`src/rtl/fetch_buffer_if.sv`:
```
// Handshake and window bundle between the fetch port, the fetch buffer and the decode front end.
interface fetch_buffer_if #(
  parameter int unsigned XLEN = 32
);
  logic            line_valid;
  logic            line_ready;
  logic [127:0]    line_data;
  logic [XLEN-1:0] line_pc;
  logic            win_valid;
  logic [127:0]    win_data;
  logic [XLEN-1:0] win_pc;
  logic [4:0]      win_advance;
  logic            flush;
  logic [3:0]      flush_offset;
  logic            err;

  modport master (
    output line_valid, line_data, line_pc, win_advance, flush, flush_offset,
    input  line_ready, win_valid, win_data, win_pc, err
  );

  modport slave (
    input  line_valid, line_data, line_pc, win_advance, flush, flush_offset,
    output line_ready, win_valid, win_data, win_pc, err
  );
endinterface

```
`src/rtl/fetch_buffer.sv`:
```
// Elastic ring of 16-byte fetch lines presenting a 16-byte decode window at any even offset.
module fetch_buffer #(
  parameter int unsigned DEPTH = 3,
  parameter int unsigned XLEN  = 32
) (
  input logic          i_clk,
  input logic          i_rst,
  fetch_buffer_if.slave fb_io
);
  localparam int unsigned PtrW = (DEPTH > 1) ? $clog2(DEPTH) : 1;
  localparam int unsigned CntW = $clog2(DEPTH + 1);

  typedef logic [PtrW-1:0] ptr_t;
  typedef logic [CntW-1:0] cnt_t;

  localparam cnt_t Full = cnt_t'(DEPTH);

  logic [127:0]    data_q [DEPTH];
  logic [XLEN-5:0] pc_q   [DEPTH];

  ptr_t       rd_ptr_q, rd_ptr_d, wr_ptr_q, wr_ptr_d;
  cnt_t       count_q, count_d;
  logic [3:0] off_q, off_d;
  logic       err_q, err_d;

  logic         line_ready, win_valid, push, pop, adv_bad;
  logic [4:0]   adv_clamp, adv_eff, sum;
  logic [255:0] pair, shifted;
  logic         unused_pc_lsb;

  function automatic ptr_t ptr_inc(ptr_t p);
    return (p == ptr_t'(DEPTH - 1)) ? '0 : p + ptr_t'(1);
  endfunction

  assign line_ready = (count_q < Full);
  assign win_valid  = (count_q >= cnt_t'(2)) | ((count_q == cnt_t'(1)) & (off_q == 4'd0));

  // Head line in the low half; shifting the pair right by off bytes yields the window.
  assign pair    = {data_q[ptr_inc(rd_ptr_q)], data_q[rd_ptr_q]};
  assign shifted = pair >> {off_q, 3'b000};

  assign fb_io.line_ready = line_ready;
  assign fb_io.win_valid  = win_valid;
  assign fb_io.win_data   = win_valid ? shifted[127:0] : '0;
  assign fb_io.win_pc     = win_valid ? {pc_q[rd_ptr_q], off_q} : '0;
  assign fb_io.err        = err_q;

  assign unused_pc_lsb = ^fb_io.line_pc[3:0];

  // Illegal advances still update state: clamp to 16 and drop bit 0.
  assign adv_clamp = (fb_io.win_advance > 5'd16) ? 5'd16 : fb_io.win_advance;
  assign adv_eff   = {adv_clamp[4:1], 1'b0};
  assign sum       = {1'b0, off_q} + adv_eff;
  assign adv_bad   = win_valid & (fb_io.win_advance[0] | (fb_io.win_advance > 5'd16));

  assign push = fb_io.line_valid & line_ready & ~fb_io.flush;
  assign pop  = win_valid & ~fb_io.flush & sum[4];

  always_comb begin
    rd_ptr_d = rd_ptr_q;
    wr_ptr_d = wr_ptr_q;
    count_d  = count_q;
    off_d    = off_q;
    err_d    = err_q | adv_bad | (fb_io.flush & fb_io.flush_offset[0]);
    if (fb_io.flush) begin
      rd_ptr_d = '0;
      wr_ptr_d = '0;
      count_d  = '0;
      off_d    = {fb_io.flush_offset[3:1], 1'b0};
    end else begin
      if (push) wr_ptr_d = ptr_inc(wr_ptr_q);
      if (pop)  rd_ptr_d = ptr_inc(rd_ptr_q);
      if (win_valid) off_d = sum[3:0];
      unique case ({push, pop})
        2'b10:   count_d = count_q + cnt_t'(1);
        2'b01:   count_d = count_q - cnt_t'(1);
        default: count_d = count_q;
      endcase
    end
  end

  always_ff @(posedge i_clk) begin
    if (i_rst) begin
      rd_ptr_q <= '0;
      wr_ptr_q <= '0;
      count_q  <= '0;
      off_q    <= '0;
      err_q    <= 1'b0;
    end else begin
      rd_ptr_q <= rd_ptr_d;
      wr_ptr_q <= wr_ptr_d;
      count_q  <= count_d;
      off_q    <= off_d;
      err_q    <= err_d;
    end
  end

  // Line storage needs no reset: count gates every read.
  always_ff @(posedge i_clk) begin
    if (push) begin
      data_q[wr_ptr_q] <= fb_io.line_data;
      pc_q[wr_ptr_q]   <= fb_io.line_pc[XLEN-1:4];
    end
  end
endmodule

```
`src/flat_wrapper.sv`:
```
// flat-port wrapper written by rule: the top's interface ports become plain ports
module fetch_buffer_flat 
#(
  parameter int unsigned DEPTH = 3,
  parameter int unsigned XLEN  = 32
)
  (i_clk, i_rst, fb_io_line_valid, fb_io_line_data, fb_io_line_pc, fb_io_win_advance, fb_io_flush, fb_io_flush_offset, fb_io_line_ready, fb_io_win_valid, fb_io_win_data, fb_io_win_pc, fb_io_err);
  fetch_buffer_if #(.XLEN(XLEN)) fb_io_i ();
  input logic i_clk;
  input logic i_rst;
  input wire logic [$bits(fb_io_i.line_valid)-1:0] fb_io_line_valid;
  input wire logic [$bits(fb_io_i.line_data)-1:0] fb_io_line_data;
  input wire logic [$bits(fb_io_i.line_pc)-1:0] fb_io_line_pc;
  input wire logic [$bits(fb_io_i.win_advance)-1:0] fb_io_win_advance;
  input wire logic [$bits(fb_io_i.flush)-1:0] fb_io_flush;
  input wire logic [$bits(fb_io_i.flush_offset)-1:0] fb_io_flush_offset;
  output wire logic [$bits(fb_io_i.line_ready)-1:0] fb_io_line_ready;
  output wire logic [$bits(fb_io_i.win_valid)-1:0] fb_io_win_valid;
  output wire logic [$bits(fb_io_i.win_data)-1:0] fb_io_win_data;
  output wire logic [$bits(fb_io_i.win_pc)-1:0] fb_io_win_pc;
  output wire logic [$bits(fb_io_i.err)-1:0] fb_io_err;
  assign fb_io_i.line_valid = fb_io_line_valid;
  assign fb_io_i.line_data = fb_io_line_data;
  assign fb_io_i.line_pc = fb_io_line_pc;
  assign fb_io_i.win_advance = fb_io_win_advance;
  assign fb_io_i.flush = fb_io_flush;
  assign fb_io_i.flush_offset = fb_io_flush_offset;
  assign fb_io_line_ready = fb_io_i.line_ready;
  assign fb_io_win_valid = fb_io_i.win_valid;
  assign fb_io_win_data = fb_io_i.win_data;
  assign fb_io_win_pc = fb_io_i.win_pc;
  assign fb_io_err = fb_io_i.err;
  fetch_buffer #(.DEPTH(DEPTH), .XLEN(XLEN)) u_core (.i_clk(i_clk), .i_rst(i_rst), .fb_io(fb_io_i));
endmodule
```
`config.mk`:
```
export PLATFORM = ihp-sg13g2
export DESIGN_NAME = fetch_buffer_flat
export DESIGN_NICKNAME = d
export VERILOG_FILES = /design/src/rtl/fetch_buffer_if.sv /design/src/rtl/fetch_buffer.sv /design/src/flat_wrapper.sv
export SDC_FILE = /design/constraint.sdc
export NUM_CORES = 1
export LEC_CHECK = 0
export BUFFER_PORTS_ARGS = -buffer_cell sg13g2_buf_2
export CAP_MARGIN = 5
export CORE_MARGIN = 22
export CORE_UTILIZATION = 58
export CTS_CLUSTER_SIZE = 4
export DETAILED_ROUTE_END_ITERATION = 8
export PLACE_DENSITY_LB_ADDON = 0.2
export SLEW_MARGIN = 10
export SYNTH_ARGS = -nofsm -noshare
export SYNTH_HDL_FRONTEND = slang
export SYNTH_SLANG_ARGS = --single-unit
```
`constraint.sdc`:
```
create_clock -name i_clk -period 2.95 [get_ports i_clk]
set_input_delay 0.1475 -clock i_clk [delete_from_list [all_inputs] [get_ports i_clk]]
set_output_delay 0.1475 -clock i_clk [all_outputs]
set_load 0.005 [all_outputs]
```
# == Word-level counts from Yosys, hierarchy flattened ==
# Memory sizes are Yosys's and may differ from the RTL's. A register that Yosys moved wholly into a read port is not among the register bits.
# Index checks and enable logic that the tools add are counted.
# totals
out_inout_bits,163
in_bits,173
mem_count,2
regBits,11
mem_bits_rw,468
# memory_table
memory,depth,word_bits,read_ports,rd_clocked_by_memory_dff,write_ports,line,source
u_core.data_q,3,128,2,1,1,fetch_buffer.sv:18,logic [127:0] data_q [DEPTH];
u_core.pc_q,3,28,1,1,1,fetch_buffer.sv:19,logic [XLEN-5:0] pc_q [DEPTH];
# classes
n_reduce_logical,4
n_shift,1
order_cmp,3
eq_ne,5
bitwise,12
add_sub_neg,5
mux,14
# ops
cell,n
256-bit by 7-bit >> shifter with 128-bit output,1
128-bit 2-to-1 mux,1
32-bit 2-to-1 mux,1
2-bit 2-to-1 mux,6
4-bit 2-to-1 mux,2
1-bit bitwise AND,7
"2-bit by 1-bit adder with 2-bit output, second input constant",3
"2-bit == test, second input constant",3
4-bit by 5-bit adder with 5-bit output,1
"5-bit greater-than comparator, second input constant",1
5-bit 2-to-1 mux,1
"2-bit by 1-bit == test with 1-bit output, second input constant",2
4-bit logical NOT,1
1-bit OR,4
2-bit one-hot mux with 2 select lines,1
2-bit nonzero test,2
"2-bit >= comparator, second input constant",1
"2-bit less-than comparator, second input constant",1
1-bit 2-to-1 mux,2
2-bit OR reduction,1
"2-bit by 1-bit subtractor with 2-bit output, second input constant",1
1-bit inverter,1

# == Depth between registers and ports, before layout ==
# Gate-level depths: netlist of the first run.
# depth
depth_word,7
ltp_mapped,10
mapped_depth_nobuf,5

# == Worst setup path after synthesis of the first run ==
# Ideal clock, no wire load.
# synth_timing
kind,reg2out
from,reg u_core.off_q[2]
to,out fb_io_win_data[114]
arrival_ns,1.063
n_path_buf,3
path_stages_with_launch,8
setup_slack_ns,1.739
path_cell_list,dfrbpq_1 buf_8 inv_2 buf_4 buf_2 mux4_1 a22oi_1 nand3_1
# synth_between
elab_chain_len,4
elab_cells_between_ends,5
cone_classes,shift (1); mux (1); bitwise (2); reduce/logical (1)
# synth_lines
item,line,source
"start, declared",fetch_buffer.sv:23,"logic [3:0] off_q, off_d;"
"start signal, assigned",fetch_buffer.sv:87,off_q <= '0;
"start signal, assigned",fetch_buffer.sv:93,off_q <= off_d;
branches (longest 3 deep; another with 256-bit by 7-bit >> shifter with 128-bit output),-,
128-bit 2-to-1 mux *,fetch_buffer.sv:44,assign fb_io.win_data = win_valid ? shifted[127:0] : '0;
"end, declared",flat_wrapper.sv:19,output wire logic [$bits(fb_io_i.win_data)-1:0] fb_io_win_data;
# Every way passes the cells marked *.

# == Final worst setup path of the first run ==
# layout_timing
from,reg u_core.rd_ptr_q[0]
to,out fb_io_win_data[87]
# layout_between
elab_chain_len,5
elab_cells_between_ends,6
cone_classes,add/sub (1); eq/ne (1); shift (1); mux (2); memory (1)
# layout_lines
item,line,source
"start, declared",fetch_buffer.sv:21,"ptr_t rd_ptr_q, rd_ptr_d, wr_ptr_q, wr_ptr_d;"
"start signal, assigned",fetch_buffer.sv:90,rd_ptr_q <= rd_ptr_d;
2-bit by 1-bit adder with 2-bit output / 2-bit == test (equally long branches),fetch_buffer.sv:32,return (p == ptr_t'(DEPTH - 1)) ? '0 : p + ptr_t'(1);
2-bit 2-to-1 mux *,fetch_buffer.sv:32,
memory read 3 x 128 bit *,-,
256-bit by 7-bit >> shifter with 128-bit output *,fetch_buffer.sv:40,"assign shifted = pair >> {off_q, 3'b000};"
128-bit 2-to-1 mux *,fetch_buffer.sv:44,
# Mark *: on every way between the ends. The rest lies on a longest branch, timed or not.

==> results of run 1 <==
==> synth_stat cells, types with 4 or more instances <==
cell type  number  area, um^2
a21oi_1        65         590
a22oi_1       112        1220
and2_1          6        54.4
buf_1         117         849
buf_2         107         971
buf_4          43         624
buf_8          63        1490
dfrbpq_1      480       23500
inv_1           6        32.7
mux2_1        725       13200
mux2_2         31         619
mux4_1        208        7930
nand2_1       131         951
nand2b_1      287        2600
nand3_1        83         753
nand4_1        32         348
nor2_1         87         631
nor2b_1        50         454
nor3_1          6        54.4
o21ai_1       149        1350
or2_1           4        36.3
==> metrics by stage <==
step	hold WS (ns)	area (um^2)	std cells	worst slack, ns	total power, mW
6_report	0.0562	74600	4016	0.351	25.7
5_1_grt	0.0223	74600	4016	0.173	26.3
4_1_cts	0.00553	74600	4016	0.321	25.6
3_5_place_dp	0.306	63900	3674	0.784	13.8
3_3_place_gp	0.300	63900	3674	0.846	13.7
2_1_floorplan	0.208	62000	3295	1.74	12.8
==> how the worst max path moves through the flow <==
| stage | start | end | cells after the start |
|---|---|---|---|
| 2_1_floorplan | u_core.off_q[2] | fb_io_win_data[114] | 7 |
| 3_3_place_gp | u_core.rd_ptr_q[0] | fb_io_win_data[54] | 9 |
| 3_5_place_dp | flop | fb_io_win_data[5] | 9 |
| 4_1_cts | flop | fb_io_win_data[5] | 9 |
| 5_1_grt | flop | fb_io_win_data[34] | 9 |
| 6_report | u_core.rd_ptr_q[0] | fb_io_win_data[87] | 9 |
==> cell type report <==
type                    instances  area [um^2]
fillers                      3846        24900
multi-input cells            1996        31000
clock buffers                 177         8030
repair buffers                874         8530
inverters                       8         50.8
flip-flops and latches        480        23500
tie cells                     481         3490
==> critical path, delay by kind of cell, from the launching register on <==
| kind | cells | cell delay, ns |
|---|---|---|
| DFF | 1 | 0.33 |
| muxes | 2 | 0.43 |
| buffers and inverters | 5 | 0.99 |
| and+or+nand+nor | 2 | 0.30 |
==> cell families (layout without fill, tap and decap cells) <==
| kind of cell | count (synthesis) | in the layout | share of synthesized area (%) |
|---|---|---|---|
| other | 2 | 481 | 0.0248 |
| buffers and inverters | 338 | 1059 | 6.80 |
| AOI/OAI and AO/OA | 330 | 330 | 5.49 |
| xor gates and xnor gates | 4 | 4 | 0.0992 |
| DFF | 480 | 480 | 40.2 |
| muxes | 964 | 964 | 37.1 |
| and+or+nand+nor | 698 | 698 | 10.3 |
==> layout by cell type (no fill, tap or decap), types with 131 or more instances in the layout <==
master	instances
dfrbpq_1	480
buf_1	346
nand2b_1	287
mux4_1	208
buf_16	177
nand2_1	131
mux2_1	725
tiehi	480
buf_2	359
dlygate4sd3_1	165
o21ai_1	149
==> report_power, final <==
part           switching (mW)  total, mW  internal [mW]
logic                    1.47       3.47           2.00
clock network            2.98       11.7           8.69
registers               0.575       10.5           9.95
==> state kept, by name (all words and copies together) (netlist names), named ones only <==
| register | count |
|---|---|
| u_core.rd_ptr_q | 2 |
| u_core.pc_q | 84 |
| u_core.off_q | 3 |
| u_core.count_q | 2 |
| u_core.wr_ptr_q | 2 |
| u_core.fb_io.err | 1 |
| u_core.data_q | 384 |
==> routing by layer <==
metal,part of all wire (%),up-vias
Metal5,0.41,-
Metal4,7.9,94
Metal3,40,1572
Metal2,52,12800
Metal1,-,12800
==> metrics.md, run 1 <==
| Metric | Value |
|---|---|
| Worst Setup End Kind | output port |
| Register bit count reported by yosys | 480 |
| Reg-to-Reg Start | u_core.count_q[0] |
| Final min period | 2.60 ns |
| Iteration-0 DRC Markers | 2343 |
| Die X | 362 um |
| Setup Viol. Count Final | 0 |
| Starting Density | 58.8% |
| Maxcap violations | 0 |
| Max-fanout violation count | 1 |
| IO Port Bufs | 330 |
| CP max-delay cell | dfrbpq_1 |
| Fin. max-slew vios | 0 |
| Metal2 GRT Util | 38.4% |
| Netlist cell types | 38 |
| Synth Instances | 2816 |
| Critical R2R Capture | u_core.data_q[0][35] |
| Worst path max stage delay | 0.33 ns |
| Hold_sp | fb_io_flush |
| Dominant synthesized flop cell | dfrbpq_1 |
| Post-synthesis sequential area ratio | 40.2% |
| Final wirelength | 152000 um |
| Hold Crit Depth | 3 |
| First-pass GRT wire length | 221000 um |
| Post-CTS resize count | 0 |
| Via density | 6.80 |
| Row count | 83 |
| Post-CTS setup buffer count | 0 |
| GRT Overall Usage | 14.8% |
| Worst EP arrival | 2.45 ns |
| Clk Latency, worst-skew pair | 0.39 ns |
| Core Area | 99500 um^2 |
| Total iterations of the first detailed-routing run | 7 |
| Drt drc | 0 |
| GPL Wtd Cong | 0.658 |
| Syn Area/Cell | 20.8 um^2 |
| Tap cells | 0 |
| Number of antenna violations at the first check in global routing | 0 |
| Num ports | 336 |
| Cts bufs inserted | 169 |
| Hold Buf Count CTS | 165 |
| CTS tree | done |
| Crit-path max FO | 8 |
| Tcrit/Tclk final | 88.1% |
| WL Metal4 | 12000 um |
| Metal3 usage | 21.2% |
| Critical-path cell list | buf_4 -> buf_2 -> buf_1 -> buf_1 -> mux2_1 -> mux4_1 -> nand2_1 -> nand4_1 -> buf_2 |
| Detailed-route via count | 27300 |
| Worst EP required | 2.80 ns |
| Peak supply drop | 0.00598 V |
| Pwr dens | 344 nW/um^2 |
| Synthesized area | 58500 um^2 |
| Pleak | 2260 nW |
| Final setup TNS | 0 ns |
| Violated checks | max-fanout violations |
| Syn-to-layout area delta | 27.5% |
| Clock buffer depth | 4 |
| DP HPWL | 120000 um |
| CP startpoint kind | flop |
| DR WL Metal3 | 60800 um |
| Number of global-route vias before repair | 26800 |
| Die area | 131000 um^2 |
| Clk pin slew, worst setup/hold paths | 0.02 ns |
| Hold Path Class | input port to flop |
| Hold Path End | u_core.off_q[3] |
| R2R Setup Slk | 0.97 ns |
| Fmax | 0.385 GHz |
| Slew @ Worst Pin | 0.612 ns |
| Wirelength per Cell | 37.7 um |
| Top Usage Layer GRT | Metal2 |
| Antenna Cells | 0 |
| GR Overflow Total | 0 |
| R2R cell count | 6 |
| H-tree levels | 5 |
| Max_slew headroom | 75.6% |
| RSZ-0062 raised after global routing | false |
| WL Metal2 | 78100 um |
| Share of cells above drive strength 1 | 14.5% |
| Die Ht | 362 um |
| Post-DRT Antenna Nets | 0 |
| Number of nets in the layout | 4183 |
| Layout Utilization | 75.0% |
| Clk_skew | 0.00994 ns |
| Ys Warns | 1 |
| Largest net degree at the start of global routing | 17 |
| Status | finished with violations |
| WS Path Type | flop to output port |
| Final-report hold violation count | 0 |
| CTS root buf | buf_16 |
| Clk sink count | 480 |
| Metal4 Usage GRT | 1.44% |
No activity file was read; power rests on OpenSTA's default activity.
==> inputs of run 2 (changes only) <==
--- a/config.mk
+++ b/config.mk
@@ -8,10 +8,11 @@
 export BUFFER_PORTS_ARGS = -buffer_cell sg13g2_buf_2
 export CAP_MARGIN = 5
 export CORE_MARGIN = 22
-export CORE_UTILIZATION = 58
+export CORE_UTILIZATION = 56
+export CTS_BUF_LIST = sg13g2_buf_8
 export CTS_CLUSTER_SIZE = 4
 export DETAILED_ROUTE_END_ITERATION = 8
-export PLACE_DENSITY_LB_ADDON = 0.2
+export PLACE_DENSITY = 0.8
 export SLEW_MARGIN = 10
 export SYNTH_ARGS = -nofsm -noshare
 export SYNTH_HDL_FRONTEND = slang
==> constraint.sdc (replaced) <==
create_clock -name i_clk -period 2.2 [get_ports i_clk]
set_input_delay 0.11 -clock i_clk [delete_from_list [all_inputs] [get_ports i_clk]]
set_output_delay 0.11 -clock i_clk [all_outputs]
set_load 0.005 [all_outputs]
==> run 2 against run 1 <==
Effect of this change:
- count of clock-buffer cells in the layout unchanged
- routed wire length decreased by 2.5%
- register-to-register slack got worse by 0.53 ns
- via count decreased by 2.2%
- utilization decreased by 5.4 points
- highest routed layer unchanged
- the flow still finishes with violations (max-fanout violations)
- sequential power increased by 33%
- flip-flop and latch count unchanged
- largest cell class unchanged
- cell count increased by 1.7%
- first-iteration DRC count decreased by 20%
- global-route usage decreased by 1.0 points
==> metrics.md, run 2 (same netlist as run 1, synthesis figures left out) <==
| Metric | Value |
|---|---|
| H-tree levels | 5 (unchanged) |
| GR Overflow Total | 0 (unchanged) |
| Post-DRT Antenna Nets | 0 (unchanged) |
| Layout Utilization | 69.6% (was 75.0%) |
| Tap cells | 0 (unchanged) |
| Fraction of power spent switching nets | 20.3% (was 19.6%) |
| Via density | 6.54 (was 6.80) |
| # fillers | 4443 (was 3846) |
| Largest register FFs | 384 (unchanged) |
| Reg with most FFs | u_core.data_q (unchanged) |
| Maxcap violations | 0 (unchanged) |
| Largest net degree at the start of global routing | 17 (unchanged) |
| Max_slew headroom | 82.6% (was 75.6%) |
| Core Area | 104000 um^2 (was 99500 um^2) |
| Row count | 85 (was 83) |
| RSZ-0062 raised after global routing | true (was false) |
| Number of nets in the layout | 4248 (was 4183) |
| Clk pin slew, worst setup/hold paths | 0.02 ns (about the same) |
| Fin. max-slew vios | 0 (unchanged) |
| CTS tree | done (unchanged) |
| Clk_skew | 0.0150 ns (was 0.00994 ns) |
| FF/Latch Area | 23500 um^2 (about the same) |
| Detailed-route via count | 26700 (was 27300) |
| Largest registers | u_core.data_q (384), u_core.pc_q (84), u_core.off_q (3) (unchanged) |
| Share of cells above drive strength 1 | 17.7% (was 14.5%) |
| Pleak | 2580 nW (was 2260 nW) |
| CP startpoint kind | flop (unchanged) |
| Number of antenna violations at the first check in global routing | 15 (was 0) |
| GPL Wtd Cong | 0.602 (was 0.658) |
| Pwr dens | 382 nW/um^2 (was 344 nW/um^2) |
| Final-report hold violation count | 0 (unchanged) |
| Peak supply drop | 0.00764 V (was 0.00598 V) |
| Iteration-0 DRC Markers | 1870 (was 2343) |
| Register share of total power | 50.9% (was 41.0%) |
| Worst Setup End Kind | output port (unchanged) |
| First-pass GRT wire length | 214000 um (was 221000 um) |
| Clock buffer depth | 4 (unchanged) |
| Fmax | 0.473 GHz |
| Worst EP required | 2.09 ns (was 2.80 ns) |
| Tcrit/Tclk final | 96.0% |
| Final min period | 2.11 ns |
| Clk Latency, worst-skew pair | 0.44 ns (was 0.39 ns) |
| Clock power frac | 32.4% (was 45.5%) |
| Cts bufs inserted | 169 (unchanged) |
| Number of global-route vias before repair | 27200 (was 26800) |
| Slew @ Worst Pin | 0.437 ns (was 0.612 ns) |
| Commonest non-fill, non-tap cell in the layout | mux2_1 (unchanged) |
| Syn-to-layout area delta | 23.4% (was 27.5%) |
| Clk sink count | 480 (unchanged) |
| Die area | 135000 um^2 (was 131000 um^2) |
| Hold slack | 0.198 ns (was 0.0562 ns) |
| Setup Viol. Count Final | 0 (unchanged) |
| Wirelength per Cell | 36.2 um (was 37.7 um) |
| Pint | 22.0 mW (was 20.6 mW) |
| Final wirelength | 148000 um (was 152000 um) |
| Most frequent cells in the layout | mux2_1, tiehi, dfrbpq_1 (was mux2_1, dfrbpq_1, tiehi) |
| IO Port Bufs | 330 (unchanged) |
| Die Ht | 367 um (was 362 um) |
| CTS root buf | buf_8 (was buf_16) |
| Worst EP arrival | 2.00 ns (was 2.45 ns) |
| Drt drc | 0 (unchanged) |
| Hold Path Class | input port to flop (unchanged) |
| Max-fanout violation count | 1 (unchanged) |
| Total iterations of the first detailed-routing run | 5 (was 7) |
| GRT Overall Usage | 13.7% (was 14.8%) |
| Num ports | 336 (unchanged) |
| WS Path Type | flop to output port (unchanged) |
| Combinational Power Share | 16.8% (was 13.5%) |
| Violated checks | max-fanout violations (unchanged) |
| Switching power | 5.59 mW (was 5.03 mW) |
| Area taken by multi-input logic gates | 31000 um^2 (about the same) |
| Status | finished with violations (unchanged) |
| Crit-path max FO | 6 (was 8) |
| Die X | 367 um (was 362 um) |
| Starting Density | 56.4% (was 58.8%) |
| DP HPWL | 114000 um (was 120000 um) |
run 2: per-layer routing:
metal / share of wire, % / vias up / wire [um] / global-route usage, %
Metal1: - / 13000 / - / -
Metal3: 46 / 1263 / 68400 / 23.0
Metal5: 0.74 / - / 1090 / 0.282
Metal4: 6.0 / 64 / 8920 / 0.860
Metal2: 47 / 12400 / 69400 / 31.7
run 2: final timing paths:
check                  startpoint              endpoint  slack (ns)  cells after the start
min reg2reg     u_core.pc_q[1][6]     u_core.pc_q[1][6]        0.31                      1
max            u_core.rd_ptr_q[0]    fb_io_win_data[82]        0.09                      7
max reg2reg     u_core.count_q[0]  u_core.data_q[1][58]        0.44                      7
min          fb_io_win_advance[4]                  flop        0.20                      5
run 2: critical path: stages, from the launching register on:
cell and delay (ns):
dfrbpq_2 0.26, buf_8 0.12, mux2_1 0.17, o21ai_1 0.23, mux2_2 0.22, nand2b_1 0.09
nand4_1 0.31, buf_2 0.17
run 2: area by class of cell:
cell class / instances / area share [%]
antenna: 2 / 0.0151
clock buffer: 177 / 5.78
inverter: 8 / 0.0754
multi-input combinational: 1996 / 43.0
sequential: 480 / 32.6
tie: 481 / 4.84
timing repair buffer: 939 / 13.7
run 2: metrics by stage:
step / setup TNS, ns / cell area [um^2] / power [mW] / instances / worst slack, ns
after floorplan: 0 / 62000 / 17.2 / 3295 / 1.03
after global placement: 0 / 64600 / 18.2 / 3703 / 0.343
after detailed placement: 0 / 64600 / 18.3 / 3703 / 0.311
after CTS: -0.00147 / 71600 / 27.4 / 4055 / -0.00147
after global routing: -0.228 / 72200 / 28.4 / 4083 / -0.0320
final: 0 / 72200 / 27.6 / 4083 / 0.0876
run 2: what timing repair did:
action,4_1_cts,5_1_grt
setup buffers,8,26
gates resized for setup,18,86
hold buffers,167,0
setup endpoints to repair,98,116
pin swaps,3,27
hold endpoints to repair,474,0
run 2: power groups by stage:
stage	combinational (mW)	sequential, mW	clock (mW)
floorplan	3.43	13.7	0
global route	4.88	14.1	9.34
detailed placement	4.18	14.1	0
global placement	4.11	14.0	0
CTS	4.45	14.0	8.89
finish	4.62	14.0	8.93
==> inputs of run 3 (changes only) <==
--- a/config.mk
+++ b/config.mk
@@ -12,6 +12,7 @@
 export CTS_BUF_LIST = sg13g2_buf_8
 export CTS_CLUSTER_SIZE = 4
 export DETAILED_ROUTE_END_ITERATION = 8
+export MAX_ROUTING_LAYER = Metal4
 export PLACE_DENSITY = 0.8
 export SLEW_MARGIN = 10
 export SYNTH_ARGS = -nofsm -noshare
==> run 3 against run 2 <==
Effect of this change:
- the flow still finishes with violations (max-fanout violations)
- count of clock-buffer cells in the layout unchanged
- largest cell class unchanged
- setup slack got worse by 0.064 ns
- largest power group unchanged
- highest routed layer is now Metal4
- sequential share of layout area hardly changed
- global-route usage is 5.3 points higher
- combinational power about the same
==> metrics.md, run 3 (same netlist as run 1, synthesis figures left out) <==
| Metric | Value |
|---|---|
| R2R Setup Slk | 0.45 ns (was 0.44 ns) |
| Num ports | 336 (unchanged) |
| Worst EP arrival | 2.07 ns (was 2.00 ns) |
| Die area | 135000 um^2 (unchanged) |
| Core Area | 104000 um^2 (unchanged) |
| Via density | 6.53 (was 6.54) |
| Final wirelength | 148000 um (about the same) |
| First-pass GRT wire length | 215000 um (was 214000 um) |
| Clk pin slew, worst setup/hold paths | 0.02 ns (about the same) |
| Final WS setup | 0.0237 ns (was 0.0876 ns) |
| Wirelength per Cell | 36.2 um (about the same) |
| Most frequent cells in the layout | mux2_1, tiehi, dfrbpq_1 (unchanged) |
| Fin. max-slew vios | 0 (unchanged) |
| Starting Density | 56.4% (unchanged) |
| Die X | 367 um (unchanged) |
| Tap cells | 0 (unchanged) |
| Final-report hold violation count | 0 (unchanged) |
| Reg with most FFs | u_core.data_q (unchanged) |
| Largest registers | u_core.data_q (384), u_core.pc_q (84), u_core.off_q (3) (unchanged) |
| Max-fanout violation count | 1 (unchanged) |
| Max_slew headroom | 82.9% (was 82.6%) |
| Worst setup path start | u_core.rd_ptr_q[0] (unchanged) |
| Fmax | 0.459 GHz (was 0.473 GHz) |
| CP startpoint kind | flop (unchanged) |
| GPL Wtd Cong | 0.757 (was 0.602) |
| Row count | 85 (unchanged) |
| Number of global-route vias before repair | 27300 (was 27200) |
| Crit-path max FO | 6 (unchanged) |
| Power Total | 27.6 mW (about the same) |
| Final min period | 2.18 ns (was 2.11 ns) |
| R2R cell count | 7 (unchanged) |
| Clk sink count | 480 (unchanged) |
| Hold slack | 0.182 ns (was 0.198 ns) |
| IO Port Bufs | 330 (unchanged) |
| Clock buffer depth | 4 (unchanged) |
| Finished Layout Cells | 4098 (was 4083) |
| CTS root buf | buf_8 (unchanged) |
| Setup Viol. Count Final | 0 (unchanged) |
| Reg-to-Reg Start | u_core.count_q[0] (unchanged) |
| Pwr dens | 382 nW/um^2 (about the same) |
| Syn-to-layout area delta | 23.5% (was 23.4%) |
| Place WS | 0.311 ns (unchanged) |
| DP HPWL | 114000 um (unchanged) |
| Number of antenna violations at the first check in global routing | 19 (was 15) |
| Maxcap violations | 0 (unchanged) |
| Drt drc | 0 (unchanged) |
| Commonest non-fill, non-tap cell in the layout | mux2_1 (unchanged) |
| Total iterations of the first detailed-routing run | 5 (unchanged) |
| Slew @ Worst Pin | 0.428 ns (was 0.437 ns) |
| Critical R2R Capture | u_core.data_q[1][58] (unchanged) |
| Clk_skew | 0.0179 ns (was 0.0150 ns) |
| Worst EP required | 2.09 ns (about the same) |
| H-tree levels | 5 (unchanged) |
| RSZ-0062 raised after global routing | true (unchanged) |
| Violated checks | max-fanout violations (unchanged) |
| GRT Overall Usage | 19.0% (was 13.7%) |
| Peak supply drop | 0.00769 V (was 0.00764 V) |
| Worst Setup End Kind | output port (unchanged) |
| CTS tree | done (unchanged) |
| Hold_sp | fb_io_win_advance[4] (unchanged) |
| Post-DRT Antenna Nets | 0 (unchanged) |
| Largest net degree at the start of global routing | 17 (unchanged) |
| Die Ht | 367 um (unchanged) |
| Pleak | 2570 nW (was 2580 nW) |
| Share of cells above drive strength 1 | 17.6% (was 17.7%) |
| Hold Crit Depth | 5 (unchanged) |
| Status | finished with violations (unchanged) |
| Hold Path Class | input port to flop (unchanged) |
| Largest register FFs | 384 (unchanged) |
| Number of nets in the layout | 4248 (unchanged) |
| Clk Latency, worst-skew pair | 0.44 ns (about the same) |
| Iteration-0 DRC Markers | 1814 (was 1870) |
| Tcrit/Tclk final | 98.9% (was 96.0%) |
| DP Cell Count | 3703 (unchanged) |
| Detailed-route via count | 26800 (was 26700) |
| GR Overflow Total | 0 (unchanged) |
| Cts bufs inserted | 169 (unchanged) |
| WS Path Type | flop to output port (unchanged) |
[run 3: changes by cell type in the layout (fill, tap and decap cells not counted)]
cell / delta
buf_8: -1
buf_4: -2
antennanp: +15
buf_1: +3
[run 3: how the worst max path moves through the flow]
stage	to	slack, ns
2_1_floorplan	fb_io_win_data[114]	1.03
3_3_place_gp	fb_io_win_data[21]	0.34
3_5_place_dp	fb_io_win_data[26]	0.31
4_1_cts	fb_io_win_data[70]	-0.001
5_1_grt	fb_io_win_data[82]	-0.04
6_report	fb_io_win_data[82]	0.02
[run 3: stage by stage]
step	util [%]	setup TNS (ns)	cell area, um^2
4_1_cts	69.0	-0.00147	71600
3_3_place_gp	62.3	0	64600
3_5_place_dp	62.3	0	64600
5_1_grt	69.6	-0.330	72200
6_report	69.6	0	72200
2_1_floorplan	-	0	62000
[run 3: cell type report]
| type | instances | area (um^2) |
|---|---|---|
| fill | 4434 | 31500 |
| multi-input combinational | 1996 | 31000 |
| sequential | 480 | 23500 |
| timing repair buffer | 939 | 9880 |
| clock buffer | 177 | 4170 |
| tie | 481 | 3490 |
| antenna | 17 | 92.5 |
| inverter | 8 | 54.4 |
[run 3: timing repair]
action | in CTS | in global routing
setup endpoints to repair | 98 | 117
hold buffers | 167 | 0
endpoints found under the hold margin | 474 | 0
pin swaps | 3 | 26
gates resized for setup | 18 | 80
setup buffers | 8 | 27
[run 3: per-layer routing]
layer / vias up / routed length, um / share of wire [%] / GRT usage (%)
Metal1: 13000 / - / - / -
Metal4: 0 / 8850 / 6.0 / 0.916
Metal2: 12500 / 70300 / 47 / 31.7
Metal5: - / 0 / 0 / -
Metal3: 1240 / 69400 / 47 / 23.3
[run 3: worst max-delay path, stage by stage, from the launching register on]
cell,delay [ns]
dfrbpq_2,0.26
buf_8,0.13
mux2_1,0.17
o21ai_1,0.22
mux2_2,0.21
nand2b_1,0.08
nand4_1,0.37
buf_2,0.18
[run 3: where the power goes]
part           total, mW  switching (mW)  internal [mW]
Combinational       4.63            1.86           2.77
Sequential          14.0           0.704           13.3
Clock               8.93            3.04           5.89
